==> src/rtl/sum_of_squares_seq_if.sv <==
// Purpose : element/result bundle between a stream source and sum_of_squares_seq.
// Latency : n/a (signal bundle only).
// Backpres: none; the source paces elements with in_valid, the result is held while ready=1.
// Ports   : start/in_valid/A flow master->slave; O/ready/done_pulse/busy/overflow flow slave->master.
interface sum_of_squares_seq_if #(
  parameter int W = 4,
  parameter int N = 8
);
  logic         start;       // begin a new vector, clears the accumulator
  logic         in_valid;    // A carries an element this cycle
  logic [W-1:0] A;           // unsigned element
  logic [N-1:0] O;           // running / final sum of squares (mod 2^N)
  logic         ready;       // O holds a final result
  logic         done_pulse;  // one cycle, coincident with ready rising
  logic         busy;        // accumulating
  logic         overflow;    // sticky carry-out of N bits for this vector

  modport master (
    output start, in_valid, A,
    input  O, ready, done_pulse, busy, overflow
  );

  modport slave (
    input  start, in_valid, A,
    output O, ready, done_pulse, busy, overflow
  );
endinterface

==> src/rtl/sum_of_squares_seq.sv <==
// Purpose : accumulates the sum of squares of LEN unsigned W-bit elements into an N-bit result.
// Latency : result (ready + done_pulse) visible one cycle after the LEN-th element is presented.
// Backpres: none; idle cycles (in_valid=0) are absorbed indefinitely, result is held until start/rst.
// Ports   : clk, rst (async, active-high); bus (slave modport) carries start/in_valid/A in and
//           O/ready/done_pulse/busy/overflow out.
module sum_of_squares_seq #(
  parameter int W   = 4,
  parameter int N   = 8,
  parameter int LEN = 4
) (
  input  logic                   clk,
  input  logic                   rst,
  sum_of_squares_seq_if.slave    bus
);

  localparam int CW  = (LEN > 1) ? $clog2(LEN) : 1;
  localparam int NP1 = N + 1;
  localparam logic [CW-1:0] LAST = CW'(LEN - 1);

  typedef enum logic [1:0] {
    S_IDLE  = 2'd0,
    S_ACCUM = 2'd1,
    S_DONE  = 2'd2
  } state_t;

  state_t          r_state;
  logic [N-1:0]    r_acc;
  logic [CW-1:0]   r_count;
  logic            r_ready;
  logic            r_done;
  logic            r_busy;
  logic            r_ovf;

  // Zero-extend before multiplying so the full 2W-bit product is kept.
  logic [2*W-1:0]  w_a_ext;
  logic [2*W-1:0]  w_sq;
  logic [N:0]      w_sum;

  always_comb begin
    w_a_ext = {{W{1'b0}}, bus.A};
    w_sq    = w_a_ext * w_a_ext;
    // One extra bit captures the carry-out that feeds the sticky overflow flag.
    w_sum   = {1'b0, r_acc} + NP1'(w_sq);
  end

  always_ff @(posedge clk or posedge rst) begin
    if (rst) begin
      r_state <= S_IDLE;
      r_acc   <= '0;
      r_count <= '0;
      r_ready <= 1'b0;
      r_done  <= 1'b0;
      r_busy  <= 1'b0;
      r_ovf   <= 1'b0;
    end else if (bus.start) begin
      // start wins over everything, including an element presented in the same cycle.
      r_state <= S_ACCUM;
      r_acc   <= '0;
      r_count <= '0;
      r_ready <= 1'b0;
      r_done  <= 1'b0;
      r_busy  <= 1'b1;
      r_ovf   <= 1'b0;
    end else begin
      r_done <= 1'b0;
      case (r_state)
        S_ACCUM: begin
          if (bus.in_valid) begin
            r_acc <= w_sum[N-1:0];
            r_ovf <= r_ovf | w_sum[N];
            if (r_count == LAST) begin
              r_state <= S_DONE;
              r_count <= '0;
              r_ready <= 1'b1;
              r_done  <= 1'b1;
              r_busy  <= 1'b0;
            end else begin
              r_count <= r_count + 1'b1;
            end
          end
        end
        default: begin
          // IDLE / DONE: elements are ignored, result and flags held.
        end
      endcase
    end
  end

  assign bus.O          = r_acc;
  assign bus.ready      = r_ready;
  assign bus.done_pulse = r_done;
  assign bus.busy       = r_busy;
  assign bus.overflow   = r_ovf;

endmodule

==> src/flat_wrapper.sv <==
// flat-port wrapper written by rule: the top's interface ports become plain ports
module sum_of_squares_seq_flat 
#(
  parameter int W   = 4,
  parameter int N   = 8,
  parameter int LEN = 4
)
  (clk, rst, bus_start, bus_in_valid, bus_A, bus_O, bus_ready, bus_done_pulse, bus_busy, bus_overflow);
  sum_of_squares_seq_if #(.W(W), .N(N)) bus_i ();
  input  logic clk;
  input  logic rst;
  input wire logic [$bits(bus_i.start)-1:0] bus_start;
  input wire logic [$bits(bus_i.in_valid)-1:0] bus_in_valid;
  input wire logic [$bits(bus_i.A)-1:0] bus_A;
  output wire logic [$bits(bus_i.O)-1:0] bus_O;
  output wire logic [$bits(bus_i.ready)-1:0] bus_ready;
  output wire logic [$bits(bus_i.done_pulse)-1:0] bus_done_pulse;
  output wire logic [$bits(bus_i.busy)-1:0] bus_busy;
  output wire logic [$bits(bus_i.overflow)-1:0] bus_overflow;
  assign bus_i.start = bus_start;
  assign bus_i.in_valid = bus_in_valid;
  assign bus_i.A = bus_A;
  assign bus_O = bus_i.O;
  assign bus_ready = bus_i.ready;
  assign bus_done_pulse = bus_i.done_pulse;
  assign bus_busy = bus_i.busy;
  assign bus_overflow = bus_i.overflow;
  sum_of_squares_seq #(.W(W), .N(N), .LEN(LEN)) u_core (.clk(clk), .rst(rst), .bus(bus_i));
endmodule
==> config.mk <==
export PLATFORM = asap7
export DESIGN_NAME = sum_of_squares_seq_flat
export DESIGN_NICKNAME = d
export VERILOG_FILES = /design/src/rtl/sum_of_squares_seq_if.sv /design/src/rtl/sum_of_squares_seq.sv /design/src/flat_wrapper.sv
export SDC_FILE = /design/constraint.sdc
export NUM_CORES = 1
export LEC_CHECK = 0
export BUFFER_PORTS_ARGS = -buffer_cell BUFx3_ASAP7_75t_R
export CORE_ASPECT_RATIO = 1.5
export CORE_MARGIN = 2
export CORE_UTILIZATION = 35
export CORNER = BC
export CTS_CLUSTER_DIAMETER = 50
export CTS_CLUSTER_SIZE = 25
export DETAILED_ROUTE_END_ITERATION = 10
export GPL_ROUTABILITY_DRIVEN = 0
export PLACE_DENSITY_LB_ADDON = 0.2
export SLEW_MARGIN = 5
export SYNTH_ARGS = -nofsm -noshare
export SYNTH_HDL_FRONTEND = slang
export SYNTH_SLANG_ARGS = --single-unit
export TNS_END_PERCENT = 100
==> constraint.sdc <==
# times in ps, capacitances in fF
create_clock -name clk -period 280 [get_ports clk]
set_clock_uncertainty 15 [all_clocks]
set_input_delay 0 -clock clk [delete_from_list [all_inputs] [get_ports clk]]
set_output_delay 0 -clock clk [all_outputs]
set_load 0.5 [all_outputs]
==> qor.yml <==
outcome:
  status: "finished, final reports clean"
floorplan:
  coreArea_um2: 41.4
  rows: 29
  chipWidth_um: 9.37
  start_util_pct: 36.5
  dieArea_um2: 113
  die_y_um: 12.1
  io_pins: 20
sta:
  rsz0062_at_grt: "yes"
  hold_violations: 0
  period_share_pct: 96.9
  fin_ws_ps: 8.71
  drv_slew: 0
  period_needed_ps: 271
  tightestPinTransition_ps: 58.6
  relSlewSlack_pct: 81.7
  finalSetupTns_ps: 0
  max_freq_mhz: 3690
  setup_viol: 0
power:
  p_sw_uw: 75.4
  pwr-share-seq_pct: 29.7
  p_sw_share_pct: 35.0
  power_frac_comb_pct: 44.2
  powerDensity_mw_per_mm2: 10400
  power_leakage_uw: 0.0116
  ir_worst_vdd_uv: 2930
  p_int_uw: 140
  clockPowerShare_pct: 26.1
finish:
  layout-drive-gt1-share_pct: 48.1
  area_delta_synth_final_pct: 37.2
  layout_common_cells: "27 x BUFx3, 18 x INVx1, 14 x DFFASRHQNx1, 14 x TIEHIx1, 13 x BUFx2"
  nNetsFinal: 175
  regArea_um2: 5.31
  fill_cells: 244
  multi_input_area_um2: 8.68
  final_common_cell: "BUFx3"
  antenna_cells: 0
synthesis:
  synth_ff_type: "DFFASRHQNx1"
  ys_seq_area_share_pct: 35.1
  ys_warn_count: 1
  async_flop_share_pct: 100
  synth_compound_area_share_pct: 18.0
  ys_types: 30
  synth_comb_area_leader: "simple AND/OR/NAND/NOR gates"
  yosys.area_share.adder_pct: 8.00
  ys_ff_latch: 14
  syn_area_um2: 15.1
  synth.area.top_cells: "DFFASRHQNx1 35%, XNOR2x2 6.4%, FAx1 5.4%"
  synth.avg_cell_area_um2: 0.134
  synthSimpleGateAreaFrac_pct: 22.1
  syn_inst: 113
  synth_xor_area_share_pct: 7.42
  synth_top_area_share_pct: 35.1
  yosys.area.top_type: "DFFASRHQNx1"
clock_tree:
  insertion_delay_ps: 32
  max-clock-path-buffers: 2
  cts_tree: "done"
  cts_max_level: 1
  cts_root_buffer: "BUFx2"
  clock_sinks: 14
  clk_pin_slew_ps: 19
  cts_buffers: 3
worst_setup_path:
  crit_start: "u_core.bus.O[3]"
  startpoint_type: "flop"
  cp_cell_sequence: "INVx2 -> AND3x4 -> NOR2x2 -> FAx1 -> INVx1 -> FAx1 -> BUFx3 -> NOR2x1 -> AO31x2 -> OA211x2 -> AOI21x1 -> AOI21x1 -> NOR3x2"
  reg2reg_from: "u_core.bus.O[3]"
  cp.depth: 13
  crit_buf_inv: 3
  crit_path_end_kind: "flop"
  critPathCapture: "u_core.bus.O[7]"
  crit_required_ps: 284
  crit_family: "compound AO/OA/AOI/OAI gates"
  crit_fanout: 3
  crit-reg2reg-capture: "u_core.bus.O[7]"
  cp.arrival_ps: 275
  regToRegSetupSlack_ps: 9
  cpPeakStageDelay_ps: 47
  worstSetupPathType: "flop to flop"
  r2r_cells: 13
  cpMaxStageDelayCell: "DFFASRHQNx1"
routing:
  first_pass_iters: 4
  avgViaCountPerCell: 4.99
  wl_um: 295
  drc: 0
  dr_total_vias: 1097
  drtIter0Drc: 25
  ant_nets: 0
  wl_per_cell_um: 1.34
min_path:
  hold_path_class: "primary input to flop"
  min_path_cells: 5
  hp-start: "bus_in_valid"
grt:
  grt_pass1_wl_um: 511
  grt_pass1_vias: 1096
  grt_usage_pct: 3.46
  grt_max_degree: 15
  overflow: 0
placed_design:
  port-buffer-count: 19
  post-place-ws_ps: -16.4
  dp_hpwl_um: 234
job:
  maxCapViolCount: 0
worst min path at each step:
| stage | to | slack [ps] |
|---|---|---|
| finish | u_core.r_count[1] | 0.8 |
| global placement | u_core.r_state[1] | -1 |
| detailed placement | u_core.r_state[1] | -0.6 |
| floorplan | u_core.bus.O[0] | -11 |
| CTS | u_core.r_count[1] | 0.8 |
| global route | u_core.r_count[1] | 3 |
cell usage after synthesis (2+ instances only):
cell,count
BUFx3,2
XNOR2x2,6
AO21x1,5
AND3x1,4
AND2x2,5
FAx1,4
OA21x2,4
BUFx2,3
NOR2x1,5
OAI21x1,2
OA211x2,7
NAND2x1,9
DFFASRHQNx1,14
MAJx2,3
OR3x1,5
INVx2,2
INVx1,18
AOI21x1,3
final cells by class:
class / instances / share of cell area (%)
inverters: 21 / 4.78
multi-input cells: 72 / 41.8
flip-flops and latches: 14 / 25.6
repair buffers: 37 / 14.9
well taps: 58 / 8.15
clock buffers: 4 / 1.90
tie cells: 14 / 2.95
state kept, by name, indices dropped and copies added, names as in the netlist:
name and flops:
u_core.bus.O 8, u_core.bus.done_pulse 1, u_core.bus.overflow 1, u_core.r_count 2
u_core.r_state 2
routing by layer:
layer / track usage (%) / routed length (um) / vias up
M1: - / - / 437
M2: 6.81 / 106 / 602
M3: 7.35 / 161 / 42
M4: 1.00 / 16 / 16
M5: 1.51 / 10 / 0
M6: 0 / 0 / 0
M7: 0 / 0 / -
power by group through the flow:
| stage | registers [uW] | clock network (uW) | logic, uW |
|---|---|---|---|
| after floorplan | 65.6 | 0 | 68.7 |
| after global placement | 65.1 | 0 | 85.6 |
| after detailed placement | 65.3 | 0 | 85.6 |
| after CTS | 63.8 | 56.8 | 93.2 |
| after global routing | 64.4 | 60.1 | 100 |
| final | 63.9 | 56.2 | 95.1 |
metrics by stage:
stage               utilization, %  instances  hold slack, ps  total power [uW]  instance area [um2]
floorplan                        -        126           -11.0               134                 15.8
global placement              45.8        201           -1.15               151                 19.0
detailed placement            45.8        201          -0.588               151                 19.0
CTS                           49.2        218           0.849               214                 20.4
global route                  50.1        220            2.72               225                 20.8
finish                        50.1        220           0.817               215                 20.8
tightest hold or removal path: cells and delay by family:
| kind | cells | cell delay, ps |
|---|---|---|
| compound gates | 1 | 10 |
| buf+inv | 2 | 15 |
| simple gates | 2 | 36 |
cells by family after synthesis:
kind of cell               count (synthesis)
buffers and inverters                     26
and+or+nand+nor                           34
AOI/OAI and AO/OA                         24
xor gates and xnor gates                   7
other                                      1
adders and majority gates                  7
DFF                                       14
timing repair:
action | in CTS | in global routing
pin swaps | 2 | 2
endpoints found under the setup margin | 2 | 1
endpoints found under the hold margin | 24 | 0
resized for setup | 1 | 2
setup buffers | 3 | 2
hold buffers | 10 | 0
(Power assumes the default switching activity.)
